--- config.mk ---
export PLATFORM = ihp-sg13g2
export DESIGN_NAME = pc_fetch_controller
export DESIGN_NICKNAME = d
export VERILOG_FILES = /design/src/rtl/pc_ctrl_pkg.sv /design/src/rtl/pc_next_sel.sv /design/src/rtl/pc_fetch_controller.sv
export SDC_FILE = /design/constraint.sdc
export NUM_CORES = 1
export LEC_CHECK = 0
export BUFFER_PORTS_ARGS = -buffer_cell sg13g2_buf_2
export CAP_MARGIN = 20
export CORE_ASPECT_RATIO = 0.8
export CORE_MARGIN = 20
export CORE_UTILIZATION = 47
export CTS_CLUSTER_SIZE = 4
export DETAILED_ROUTE_END_ITERATION = 10
export PLACE_DENSITY_LB_ADDON = 0.25
export SYNTH_ARGS = -nofsm -noshare
export SYNTH_HDL_FRONTEND = slang
export SYNTH_SLANG_ARGS = --single-unit
export TNS_END_PERCENT = 10
--- constraint.sdc ---
create_clock -name CLK -period 1.35 [get_ports CLK]
set_clock_uncertainty 0.1 [all_clocks]
set_input_delay 0.135 -clock CLK [delete_from_list [all_inputs] [get_ports CLK]]
set_output_delay 0.135 -clock CLK [all_outputs]
set_load 0.05 [all_outputs]
--- src/rtl/pc_ctrl_pkg.sv ---
// Shared encodings for the PC fetch controller: FSM states, next-PC
// source codes and the fixed instruction width in bytes.
package pc_ctrl_pkg;

    typedef enum logic [1:0] {
        BOOT  = 2'd0,
        FETCH = 2'd1,
        EXEC  = 2'd2
    } state_t;

    typedef enum logic [1:0] {
        SEL_SEQ  = 2'd0,
        SEL_BR   = 2'd1,
        SEL_JMP  = 2'd2,
        SEL_TRAP = 2'd3
    } pc_sel_t;

    localparam logic [31:0] INSTR_BYTES = 32'd4;

    // A redirect target is unusable unless it lands on a word boundary
    function automatic logic is_misaligned(input logic [31:0] addr);
        return addr[1:0] != 2'b00;
    endfunction

endpackage

--- src/rtl/pc_next_sel.sv ---
// Combinational next-PC selection: trap beats jump beats branch beats
// sequential. A misaligned jump/branch target is replaced by the trap
// vector and flagged so the controller can raise misalign_err.
module pc_next_sel
    import pc_ctrl_pkg::*;
#(
    parameter logic [31:0] TRAP_VECTOR = 32'h0000_0100
) (
    input  logic [31:0] pc,
    input  logic        branch_taken,
    input  logic [31:0] branch_target,
    input  logic        jump,
    input  logic [31:0] jump_target,
    input  logic        trap,
    output logic [31:0] next_pc,
    output pc_sel_t     sel,
    output logic        misaligned
);

    // Priority select of the redirect source, then alignment screening
    always_comb begin
        sel        = SEL_SEQ;
        next_pc    = pc + INSTR_BYTES;
        misaligned = 1'b0;
        if (trap) begin
            sel     = SEL_TRAP;
            next_pc = TRAP_VECTOR;
        end else if (jump) begin
            sel = SEL_JMP;
            if (is_misaligned(jump_target)) begin
                misaligned = 1'b1;
                next_pc    = TRAP_VECTOR;
            end else begin
                next_pc = jump_target;
            end
        end else if (branch_taken) begin
            sel = SEL_BR;
            if (is_misaligned(branch_target)) begin
                misaligned = 1'b1;
                next_pc    = TRAP_VECTOR;
            end else begin
                next_pc = branch_target;
            end
        end
    end

endmodule

--- src/rtl/pc_fetch_controller.sv ---
// Multi-cycle fetch/execute sequencer owning the architectural PC.
// BOOT -> FETCH (wait for imem_ready, latch instruction) -> EXEC (wait
// for ex_done or trap) -> FETCH ... with no overlap of fetch and execute.
module pc_fetch_controller
    import pc_ctrl_pkg::*;
#(
    parameter logic [31:0] RESET_VECTOR = 32'h0000_0000,
    parameter logic [31:0] TRAP_VECTOR  = 32'h0000_0100
) (
    input  logic        CLK,
    input  logic        RST,
    output logic        imem_req,
    output logic [31:0] imem_addr,
    input  logic        imem_ready,
    input  logic [31:0] imem_rdata,
    output logic [31:0] instr,
    output logic [31:0] instr_pc,
    output logic        instr_valid,
    input  logic        ex_done,
    input  logic        stall,
    input  logic        branch_taken,
    input  logic [31:0] branch_target,
    input  logic        jump,
    input  logic [31:0] jump_target,
    input  logic        trap,
    output logic        misalign_err,
    output logic [31:0] instret
);

    state_t      state_q, state_d;
    logic [31:0] pc_q, pc_d;
    logic [31:0] instr_q, instr_d;
    logic [31:0] instr_pc_q, instr_pc_d;
    logic [31:0] instret_q, instret_d;
    logic        misalign_q, misalign_d;

    logic [31:0] next_pc;
    pc_sel_t     sel;
    logic        misaligned;

    pc_next_sel #(
        .TRAP_VECTOR (TRAP_VECTOR)
    ) u_next_sel (
        .pc            (pc_q),
        .branch_taken  (branch_taken),
        .branch_target (branch_target),
        .jump          (jump),
        .jump_target   (jump_target),
        .trap          (trap),
        .next_pc       (next_pc),
        .sel           (sel),
        .misaligned    (misaligned)
    );

    // Next-state, PC update, instruction latch and retire counting
    always_comb begin
        state_d    = state_q;
        pc_d       = pc_q;
        instr_d    = instr_q;
        instr_pc_d = instr_pc_q;
        instret_d  = instret_q;
        misalign_d = 1'b0;
        case (state_q)
            BOOT: begin
                state_d = FETCH;
            end
            FETCH: begin
                if (imem_ready) begin
                    instr_d    = imem_rdata;
                    instr_pc_d = pc_q;
                    state_d    = EXEC;
                end
            end
            EXEC: begin
                if (sel == SEL_TRAP) begin
                    pc_d    = next_pc;
                    state_d = FETCH;
                end else if (!stall && ex_done) begin
                    instret_d  = instret_q + 32'd1;
                    pc_d       = next_pc;
                    misalign_d = misaligned;
                    state_d    = FETCH;
                end
            end
            default: begin
                state_d = BOOT;
            end
        endcase
    end

    // State registers with asynchronous active-low reset
    always_ff @(posedge CLK or negedge RST) begin
        if (!RST) begin
            state_q    <= BOOT;
            pc_q       <= RESET_VECTOR;
            instr_q    <= 32'd0;
            instr_pc_q <= 32'd0;
            instret_q  <= 32'd0;
            misalign_q <= 1'b0;
        end else begin
            state_q    <= state_d;
            pc_q       <= pc_d;
            instr_q    <= instr_d;
            instr_pc_q <= instr_pc_d;
            instret_q  <= instret_d;
            misalign_q <= misalign_d;
        end
    end

    assign imem_req     = (state_q == FETCH);
    assign imem_addr    = pc_q;
    assign instr_valid  = (state_q == EXEC);
    assign instr        = instr_q;
    assign instr_pc     = instr_pc_q;
    assign instret      = instret_q;
    assign misalign_err = misalign_q;

endmodule

==> results of run 1 <==
cell families after synthesis:
logic type	synth area share
xor gates and xnor gates	0.04125
AOI/OAI and AO/OA	0.1043
other	0.0006249
and+or+nand+nor	0.1803
muxes	0.08437
DFF	0.5357
buffers and inverters	0.05343
per-layer routing:
layer | track usage | vias to the layer above
Metal1 | - | 3197
Metal2 | 0.2869 | 3116
Metal3 | 0.1785 | 253
Metal4 | 0.005437 | 4
Metal5 | 0 | -
repair_timing:
action / CTS / global route
hold endpoints to repair: 59 / 2
hold buffers: 76 / 3
pin swaps: 1 / 34
setup buffers: 0 / 9
endpoints found under the setup margin: 7 / 40
gates resized for setup: 5 / 20
final cells by class:
class                      instances  area (µm²)  area share
sequential                       127        6281      0.3633
multi-input combinational        416        4808      0.2781
timing repair buffer             439        4511      0.2609
clock buffer                      58        1569     0.09077
inverter                          15       87.09    0.005037
tie                                4       29.03    0.001679
clock inverter                     1       5.443   0.0003148
cells in the final DEF, fill, tap and decap left out, drive strengths merged, types with 8 or more instances in the layout:
| cell type | count |
|---|---|
| inv | 16 |
| dfrbpq | 127 |
| nand3 | 33 |
| o21ai | 52 |
| nand2 | 37 |
| mux2 | 54 |
| xnor2 | 27 |
| nor2b | 11 |
| a21oi | 26 |
| and3 | 13 |
| dlygate4sd3 | 79 |
| buf | 418 |
| nand4 | 24 |
| nand2b | 16 |
| a21o | 8 |
| nor3 | 14 |
| a221oi | 18 |
| and2 | 14 |
| nor4 | 14 |
| and4 | 10 |
| nor2 | 14 |
| a22oi | 13 |
flip-flops by register name, summed over array words and instances, names as in the netlist:
| register | count |
|---|---|
| imem_addr | 30 |
| instr_pc | 30 |
| instret | 32 |
| instr | 32 |
| state_q | 2 |
| misalign_err | 1 |
critical path, stage by stage, from the launching register on:
cell	delay, ns
dfrbpq_2	0.18
nand4_1	0.11
buf_2	0.12
nor3_2	0.19
nand4_1	0.15
buf_2	0.13
or4_1	0.17
nand3_1	0.05
per-stage QoR:
stage	hold slack (ns)	cell area (µm²)	setup TNS (ns)	util
finish	0.02293	17290	0	0.7253
CTS	0.002427	17110	-0.04644	0.7177
floorplan	0.1088	11710	-0.8304	-
global placement	0.1681	14270	0	0.5987
detailed placement	0.1689	14270	-0.1292	0.5987
global route	0.02144	17290	-0.7369	0.7253
report_power, final:
part / internal, mW / total (mW) / switching [mW]
Combinational: 1.21 / 3.45 / 2.24
Clock: 3.58 / 5.04 / 1.46
Sequential: 6.21 / 6.55 / 0.333
worst max-delay path by stage:
| stage | to | slack, ns | cells after the start |
|---|---|---|---|
| finish | imem_addr[22] | 0.02 | 7 |
| global route | instret[29] | -0.08 | 6 |
| CTS | imem_addr[22] | -0.02 | 6 |
| detailed placement | imem_addr[17] | -0.03 | 7 |
| global placement | instret[20] | 0.02 | 7 |
| floorplan | imem_addr[13] | -0.08 | 8 |
==> metrics.yaml, run 1 <==
status: "finished, violations left"
failed_checks: "fanout limit"
area_growth_pct: 48.88
fin_ws_ns: 0.02305
reg2reg_depth: 7
synth.largest_area_cell: "dfrbpq_1"
synthCells: 618
fmax_mhz: 753.6
min_path_type: "input pin to flip-flop"
grt.overflow.total: 0
final_cells: 1060
r2r-start: "imem_addr[15]"
cts_made_buffers: 49
drv_fanout: 1
wl_per_cell_um: 32.71
routed_wl_mm: 34.67
totalPowerFinal_mw: 15.04
io_buffer_count: 230
start_kind: "flip-flop"
required_ns: 1.49
place.gp.congestion: 0.5267
tightest_slew_ns: 0.2628
firstDrtPassIters: 5
rr_endpoint: "imem_addr[22]"
vias: 6570
hp-start: "trap"
setup_viol: 0
synth_cell_types: 36
synth.most_common_cell: "dfrbpq_1"
rrSetupSlack_ns: 0.02
clk_latency_ns: 0.38
rsz0062_at_grt: "true"
io_pins: 235
drt_iter0_markers: 436
ys_warn_count: 1
wl_metal3_mm: 14.77
syn_area_um2: 11610
layout-drive-gt1-share: 0.3566
ys_ff_latch: 127
initial_core_util: 0.4871
cp-end-kind: "flip-flop"
crit_fanout: 5
synth.top_cell.area_share: 0.5357
num_rows: 36
die_w_um: 215.8
grt_max_degree: 17
leakagePower_nw: 572.6
grt_use_total: 0.1151
nNetsFinal: 1156
synthTopCellsByArea: "dfrbpq_1 54%, mux2_1 8.4%, o21ai_1 4.1%"
cts_sinks: 127
nFillCells: 1030
ctsHtreeMaxLevel: 5
crit_arrival_ns: 1.47
yosysSeqAreaShare: 0.5357
nWellTaps: 0
yosys-top-cells-count: "127 x dfrbpq_1, 54 x mux2_1, 52 x o21ai_1, 37 x buf_1, 37 x nand2_1"
drc: 0
antenna_left: 0
grt_pass1_wl_mm: 50.82
drv_cap: 0
path_clk_slew_ns: 0.02
grt_pass1_vias: 6713
powerDensity_nw_per_um2: 869.8
antenna_found_initial: 0
crit_type: "flip-flop to flip-flop"
clockBufferDepth: 3
slew_headroom: 0.8952
dr_wl_metal4_mm: 1.602
holdPathEnd: "imem_addr[16]"
n_antenna_cell: 0
avgSynthCellArea_um2: 18.79
die_y_um: 180.6
maxSlewViolCount: 0
die-area_um2: 38960
root_buffer: "buf_8"
cts_tree: "built"
placedCellCount: 913
hold-path-cell-count: 5
finalHoldViolations: 0
post-route-min-period_ns: 1.327
finalCritPeriodShare: 0.9829
post-place-ws_ns: -0.02911
top_layer: "Metal5"
metal2_length_mm: 18.25
core_area_um2: 23840
hpwl_mm: 25.52
via_per_inst: 6.198
vdd_ir_drop_max_mv: 9.703
ys.flop_type: "dfrbpq_1"
startpoint: "imem_addr[15]"
Note: power is estimated with default switching activity, not from simulation.
==> run 2: changes to the inputs <==
- ABC_AREA: unset -> 1
- CORE_UTILIZATION: 47 -> 46
==> run 2 against run 1 <==
The run ends with fanout limit, setup timing unresolved; highest routed layer unchanged; die area decreased by 3.5%; worst setup slack got worse by 0.95 ns; synthesized cell count increased by 0.97%; global-route usage decreased by 0.52 points; cell count increased by 4.8%; largest cell class unchanged; maximum frequency decreased by 42%; total power increased by 13%; sequential power increased by 7.6%; via count decreased by 4.7%; critical endpoint is now imem_addr[27]; clock power decreased by 2%; critical path depth increased by 11; clock-buffer cell count decreased by 6; largest power group unchanged.
==> metrics.yaml, run 2 <==
path_common_cell: "nor3_2"
firstDrtPassIters: 4  # -1
ys_ff_latch: 127  # unchanged
synth.most_common_cell: "dfrbpq_1"
vias: 6258  # -4.7%
grt_pass1_vias: 6520  # -2.9%
min_path_type: "input pin to flip-flop"
cp.depth: 18  # +11
synthTopCellsByArea: "dfrbpq_1 57%, nand2_1 7.8%, o21ai_1 5.8%"
grt_pass1_wl_mm: 47.15  # -7.2%
ys_warn_count: 1  # unchanged
ctsHtreeMaxLevel: 5  # unchanged
num_rows: 35  # -2.8%
drv_fanout: 1  # unchanged
path_clk_slew_ns: 0.02  # about the same
final_cell_mix: "253 x buf_2, 129 x buf_1, 118 x dfrbpq_1"
mostFrequentLayoutCell: "buf_2"
clk_latency_ns: 0.36  # -0.02 ns
whs_ns: 0.01853  # -0.004401 ns
drt_iter0_markers: 514  # +18%
tightest_slew_ns: 0.2352  # -0.02761 ns
cp_slowest_stage_delay_ns: 0.19  # about the same
die_w_um: 211.9  # -1.8%
synth_cell_types: 27  # -25%
io_pins: 235  # unchanged
start_kind: "flip-flop"
grt.overflow.total: 0  # unchanged
area_growth_pct: 55.19
root_buffer: "buf_8"
failed_checks: "fanout limit, setup timing"
die-area_um2: 37610  # -3.5%
powerDensity_nw_per_um2: 1010  # +16%
fin_ws_ns: -0.9237  # -0.9468 ns
cts_made_buffers: 49  # unchanged
n_antenna_cell: 0  # unchanged
yosysSeqAreaShare: 0.5723  # +0.03659
rrSetupSlack_ns: -0.92  # -0.95 ns
drc: 0  # unchanged
placed_area_um2: 14060  # -1.5%
path_cells: "nand2_2 -> nor3_2 -> nand4_1 -> buf_2 -> nor3_2 -> nand4_1 -> nor3_2 -> nand4_1 -> nor3_2 -> nand4_1 -> buf_2 -> nor3_2 -> buf_8 -> xnor2_1 -> nor2_1 -> o21ai_1 -> nand2_1 -> nand2_1"
synthCells: 624  # +0.97%
finalHoldViolations: 0  # unchanged
vdd_ir_drop_max_mv: 14.94  # +54%
nNetsFinal: 1213  # +4.9%
cpMaxStageDelayCell: "dfrbpq_2"
grt_max_degree: 17  # unchanged
cp_num_buf_inv: 3  # +1
via_per_inst: 5.633  # -9.1%
wl_per_cell_um: 28.32  # -13%
crit_family: "simple AND/OR/NAND/NOR gates"
synth.top_cell.area_share: 0.5723  # +0.03659
avgSynthCellArea_um2: 17.42  # -7.3%
cts_sinks: 127  # unchanged
post-route-min-period_ns: 2.274  # +0.9468 ns
antenna_left: 0  # unchanged
synth.largest_area_cell: "dfrbpq_1"
crit_type: "flip-flop to flip-flop"
antenna_found_initial: 0  # unchanged
io_buffer_count: 230  # unchanged
cts_tree: "built"
clockBufferDepth: 3  # unchanged
hpwl_mm: 24.06  # -5.7%
ys.flop_type: "dfrbpq_1"
crit_fanout: 8  # +3
nWellTaps: 0  # unchanged
die_y_um: 177.5  # -1.7%
initial_core_util: 0.4796  # -0.007587
leakagePower_nw: 520.3  # -9.1%
status: "finished, violations left"
reg2reg_depth: 18  # +11
finalCritPeriodShare: 1.684  # +0.7013
slew_headroom: 0.9062  # +0.01101
fmax_mhz: 439.8  # -42%
drv_cap: 0  # unchanged
routed_wl_mm: 31.46  # -9.3%
layout-drive-gt1-share: 0.3312  # -0.02537
crit_arrival_ns: 2.41  # +0.94 ns
maxSlewViolCount: 0  # unchanged
finalInstanceArea_um2: 16870  # -2.4%
rsz0062_at_grt: "true"
required_ns: 1.49  # about the same
core_area_um2: 22670  # -4.9%
setup_viol: 36  # +36
grt_use_total: 0.1099  # -0.005171
place.gp.congestion: 0.5848  # +11%
hold-path-cell-count: 5  # unchanged
cp-end-kind: "flip-flop"
yosys-top-cells-count: "127 x dfrbpq_1, 117 x nand2_1, 69 x o21ai_1, 59 x inv_1, 35 x nand3_1"
syn_area_um2: 10870  # -6.4%
[run 2: logic make-up (layout without fill, tap and decap cells)]
kind of cell | after synthesis | count (layout) | share of synthesized area
DFF | 127 | 127 | 0.5723
other | 1 | 4 | 0.0006676
buffers and inverters | 87 | 571 | 0.04974
and+or+nand+nor | 236 | 236 | 0.1833
xor gates and xnor gates | 31 | 31 | 0.04139
muxes | 32 | 32 | 0.05341
AOI/OAI and AO/OA | 110 | 110 | 0.09922
[run 2: per-layer routing]
layer / track usage / wire, µm / vias up
Metal1: - / - / 3157
Metal2: 0.2888 / 17590 / 2939
Metal3: 0.1657 / 13080 / 160
Metal4: 0.0003591 / 783 / 2
Metal5: 0 / 4 / -
[run 2: path summary, 6_finish.rpt]
kind	start	endpoint
max	imem_addr[3]	imem_addr[27]
min	branch_target[22]	imem_addr[22]
max reg2reg	imem_addr[3]	imem_addr[27]
min reg2reg	instr_pc[4]	instr_pc[4]
max in group asynchronous	RST	instr_pc[26]
min in group asynchronous	RST	instr[11]
[run 2: worst min-delay path, stage by stage]
cell and delay (ns):
buf_2 0.06, a22oi_1 0.07, nor2_1 0.04, nor2_1 0.06, a22oi_1 0.08
[run 2: what timing repair did]
item	CTS	global route
hold buffers	70	0
setup buffers	3	3
resized for setup	16	16
pin swaps	7	3
hold endpoints to repair	55	0
setup endpoints to repair	39	59
[run 2: layout make-up]
class / count / area [µm²]
Timing Repair Buffer: 459 / 4560
Tie cell: 4 / 29.03
Sequential cell: 127 / 6238
Inverter: 59 / 339.3
Clock buffer: 52 / 1526
Multi-Input combinational cell: 409 / 4175
Fill cell: 969 / 5799
Clock inverter: 1 / 5.443
[run 2: through the flow]
step | setup WS, ns | setup TNS (ns) | util | power, mW | cells
global placement | -0.8389 | -14.69 | 0.6200 | 11.78 | 982
detailed placement | -0.9069 | -17.49 | 0.6200 | 11.89 | 982
finish | -0.9237 | -17.08 | 0.7442 | 17.03 | 1111
global route | -1.157 | -23.43 | 0.7442 | 17.62 | 1111
floorplan | -1.111 | -21.90 | - | 10.31 | 627
CTS | -0.8984 | -16.38 | 0.7410 | 17.04 | 1108
[run 2: report_power, final]
group	internal, mW	switching, mW
combinational	1.66	3.36
clock	3.53	1.43
sequential	6.64	0.408
total	11.8	5.19
==> run 3: changes to the inputs <==
- ABC_CLOCK_PERIOD_IN_PS: unset -> 1350
- CELL_PAD_IN_SITES_DETAIL_PLACEMENT: unset -> 1
- CELL_PAD_IN_SITES_GLOBAL_PLACEMENT: unset -> 1
- CORE_UTILIZATION: 46 -> 36
==> run 3 against run 2 <==
The flow still finishes with violations (fanout limit, setup timing); global-route usage down 0.73 points; final area increased by 1.8%; cell count grew 2.2%; utilization down 16 points; critical path type unchanged; largest power group unchanged.
==> metrics.yaml, run 3 (synthesis gave the netlist of run 2 again) <==
nFillCells: 1925  # +99%
num_rows: 40  # +14%
nNetsFinal: 1236  # +1.9%
die_w_um: 234.3  # +11%
powerDensity_nw_per_um2: 1003  # -0.67%
antenna_left: 0  # unchanged
crit_family: "simple AND/OR/NAND/NOR gates"
cp_num_buf_inv: 3  # unchanged
io_buffer_count: 230  # unchanged
io_pins: 235  # unchanged
startpoint: "imem_addr[3]"
drt_iter0_markers: 411  # -20%
grt_use_total: 0.1027  # -0.007266
status: "finished, violations left"
rsz0062_at_grt: "true"
setup_viol: 39  # +8.3%
cp_slowest_stage_delay_ns: 0.19  # about the same
endpoint: "imem_addr[31]"
finalHoldViolations: 0  # unchanged
fin_ws_ns: -0.9816  # -0.05789 ns
maxSlewViolCount: 0  # unchanged
p_comb_frac: 0.297  # +0.002
wl_per_cell_um: 31.74  # +12%
fmax_mhz: 428.9  # -2.5%
vias: 6395  # +2.2%
path_common_cell: "nor3_2"
ctsHtreeMaxLevel: 5  # unchanged
reg2reg_depth: 19  # +1
path_cells: "nand2_2 -> nor3_2 -> nand4_1 -> buf_2 -> nor3_2 -> nand4_1 -> nor3_2 -> nand4_1 -> nor3_2 -> nand4_1 -> buf_2 -> nor3_2 -> buf_8 -> nand3_1 -> nand2_1 -> nand3_1 -> nand2_1 -> nand2_1 -> nand2_1"
grt_max_degree: 17  # unchanged
metal2_length_mm: 21.00  # +19%
cp-end-kind: "flip-flop"
intPower_mw: 11.88  # +0.32%
cp.depth: 19  # +1
failed_checks: "fanout limit, setup timing"
path_clk_slew_ns: 0.03  # about the same
rrSetupSlack_ns: -0.98  # -0.06 ns
final_cell_mix: "257 x buf_2, 140 x buf_1, 118 x dfrbpq_1"
grt.overflow.total: 0  # unchanged
n_antenna_cell: 0  # unchanged
wl_metal3_mm: 14.01  # +7.1%
crit_arrival_ns: 2.48  # +0.07 ns
sw_frac_of_total: 0.3102  # +0.005250
multiInputGateArea_um2: 4209  # +0.83%
hpwl_mm: 26.41  # +9.8%
clk_latency_ns: 0.37  # about the same
core_area_um2: 29320  # +29%
initial_core_util: 0.3708  # -0.1088
cts_sinks: 127  # unchanged
antenna_found_initial: 0  # unchanged
tightest_slew_ns: 0.2551  # +0.01988 ns
place.gp.congestion: 0.5743  # -1.8%
layout-drive-gt1-share: 0.3392  # +0.007974
crit_fanout: 8  # unchanged
vdd_ir_drop_max_mv: 51.32  # +240%
cts_made_buffers: 49  # unchanged
clockBufferDepth: 3  # unchanged
totalPowerFinal_mw: 17.22  # +1.1%
rr_endpoint: "imem_addr[31]"
clkPwrFrac: 0.292  # about the same
finalCritPeriodShare: 1.727  # +0.04288
mostFrequentLayoutCell: "buf_2"
post-route-min-period_ns: 2.332  # +0.05789 ns
area_growth_pct: 57.94
cpMaxStageDelayCell: "dfrbpq_2"
leakagePower_nw: 785.1  # +51%
grt_pass1_vias: 6796  # +4.2%
setup_tns_ns: -19.09  # -2.013 ns
slew_headroom: 0.8983  # -0.007928
seq_area_um2: 6238  # unchanged
via_per_inst: 5.634  # about the same
drc: 0  # unchanged
nWellTaps: 0  # unchanged
die-area_um2: 45790  # +22%
crit_type: "flip-flop to flip-flop"
r2r-start: "imem_addr[3]"
min_path_type: "input pin to flip-flop"
grt_pass1_wl_mm: 53.38  # +13%
seqPwrFrac: 0.412  # -0.002
root_buffer: "buf_8"
total_switching_power_mw: 5.341  # +2.8%
firstDrtPassIters: 4  # unchanged
drv_cap: 0  # unchanged
post-place-ws_ns: -0.9953  # -0.08840 ns
routed_wl_mm: 36.02  # +15%
drv_fanout: 1  # unchanged
cts_tree: "built"
start_kind: "flip-flop"
die_y_um: 195.4  # +10%
required_ns: 1.50  # about the same
whs_ns: 0.003057  # -0.01547 ns
dr_wl_metal4_mm: 1.016  # +30%
run 3: cell types whose count changed in the layout (fill, tap and decap cells not counted), moves of 2 or more:
| cell | previous run | this run |
|---|---|---|
| nor2_2 | 4 | 2 |
| buf_1 | 129 | 140 |
| inv_4 | 1 | 3 |
| nand2_1 | 107 | 98 |
| buf_2 | 253 | 257 |
| nor2_1 | 28 | 30 |
| dlygate4sd3_1 | 69 | 75 |
| inv_2 | 7 | 5 |
| nand2_2 | 15 | 24 |
| buf_4 | 3 | 7 |
run 3: what timing repair did:
item | 4_1_cts | 5_1_grt
setup buffers | 11 | 14
pin swaps | 5 | 17
hold endpoints to repair | 56 | 1
hold buffers | 74 | 1
gates resized for setup | 16 | 33
endpoints found under the setup margin | 40 | 97
run 3: final cells by class:
type                            instances  area share
Timing Repair Buffer                  482      0.2801
Tie cell                                4    0.001691
Sequential cell                       127      0.3633
Multi-Input combinational cell        409      0.2451
Clock inverter                          1   0.0003170
Clock buffer                           53     0.08929
Inverter                               59     0.02018
run 3: how the worst min path moves through the flow:
| stage | from | endpoint | slack [ns] | depth (start not counted) |
|---|---|---|---|---|
| finish | branch_target[8] | imem_addr[8] | 0.003 | 4 |
| global placement | instret[31] | instret[31] | 0.17 | 1 |
| global route | jump | imem_addr[16] | 0.008 | 5 |
| floorplan | RST | imem_addr[10] | 0.13 | 0 |
| CTS | branch_target[6] | imem_addr[6] | 0.00002 | 5 |
| detailed placement | instr_pc[31] | instr_pc[31] | 0.18 | 2 |
run 3: metal layers:
| layer | global-route usage | part of all wire |
|---|---|---|
| Metal2 | 0.2788 | 0.58 |
| Metal3 | 0.1437 | 0.39 |
| Metal5 | 0 | 0 |
| Metal4 | 0.003419 | 0.028 |
run 3: through the flow:
step	utilization	cell area, µm²	cells
after floorplan	-	10950	627
after global placement	0.4809	14100	987
after detailed placement	0.4809	14100	987
after CTS	0.5790	16980	1126
after global routing	0.5856	17170	1135
final	0.5856	17170	1135
run 3: power by group through the flow:
stage | Combinational (mW) | Clock [mW] | Sequential (mW)
2_1_floorplan | 1.26 | 0 | 9.05
3_3_place_gp | 4.78 | 0 | 7.05
3_5_place_dp | 4.85 | 0 | 7.08
4_1_cts | 5.04 | 5.01 | 7.05
5_1_grt | 5.43 | 5.23 | 7.18
6_report | 5.11 | 5.02 | 7.09
run 3: worst reg2reg max path, stage delays in order (launching register included):
cell,delay [ns]
dfrbpq_2,0.19
nand2_2,0.06
nor3_2,0.09
nand4_1,0.10
buf_2,0.11
nor3_2,0.09
nand4_1,0.16
nor3_2,0.12
nand4_1,0.19
nor3_2,0.16
nand4_1,0.12
buf_2,0.12
nor3_2,0.14
buf_8,0.13
nand3_1,0.07
nand2_1,0.05
nand3_1,0.08
nand2_1,0.05
nand2_1,0.05
nand2_1,0.04
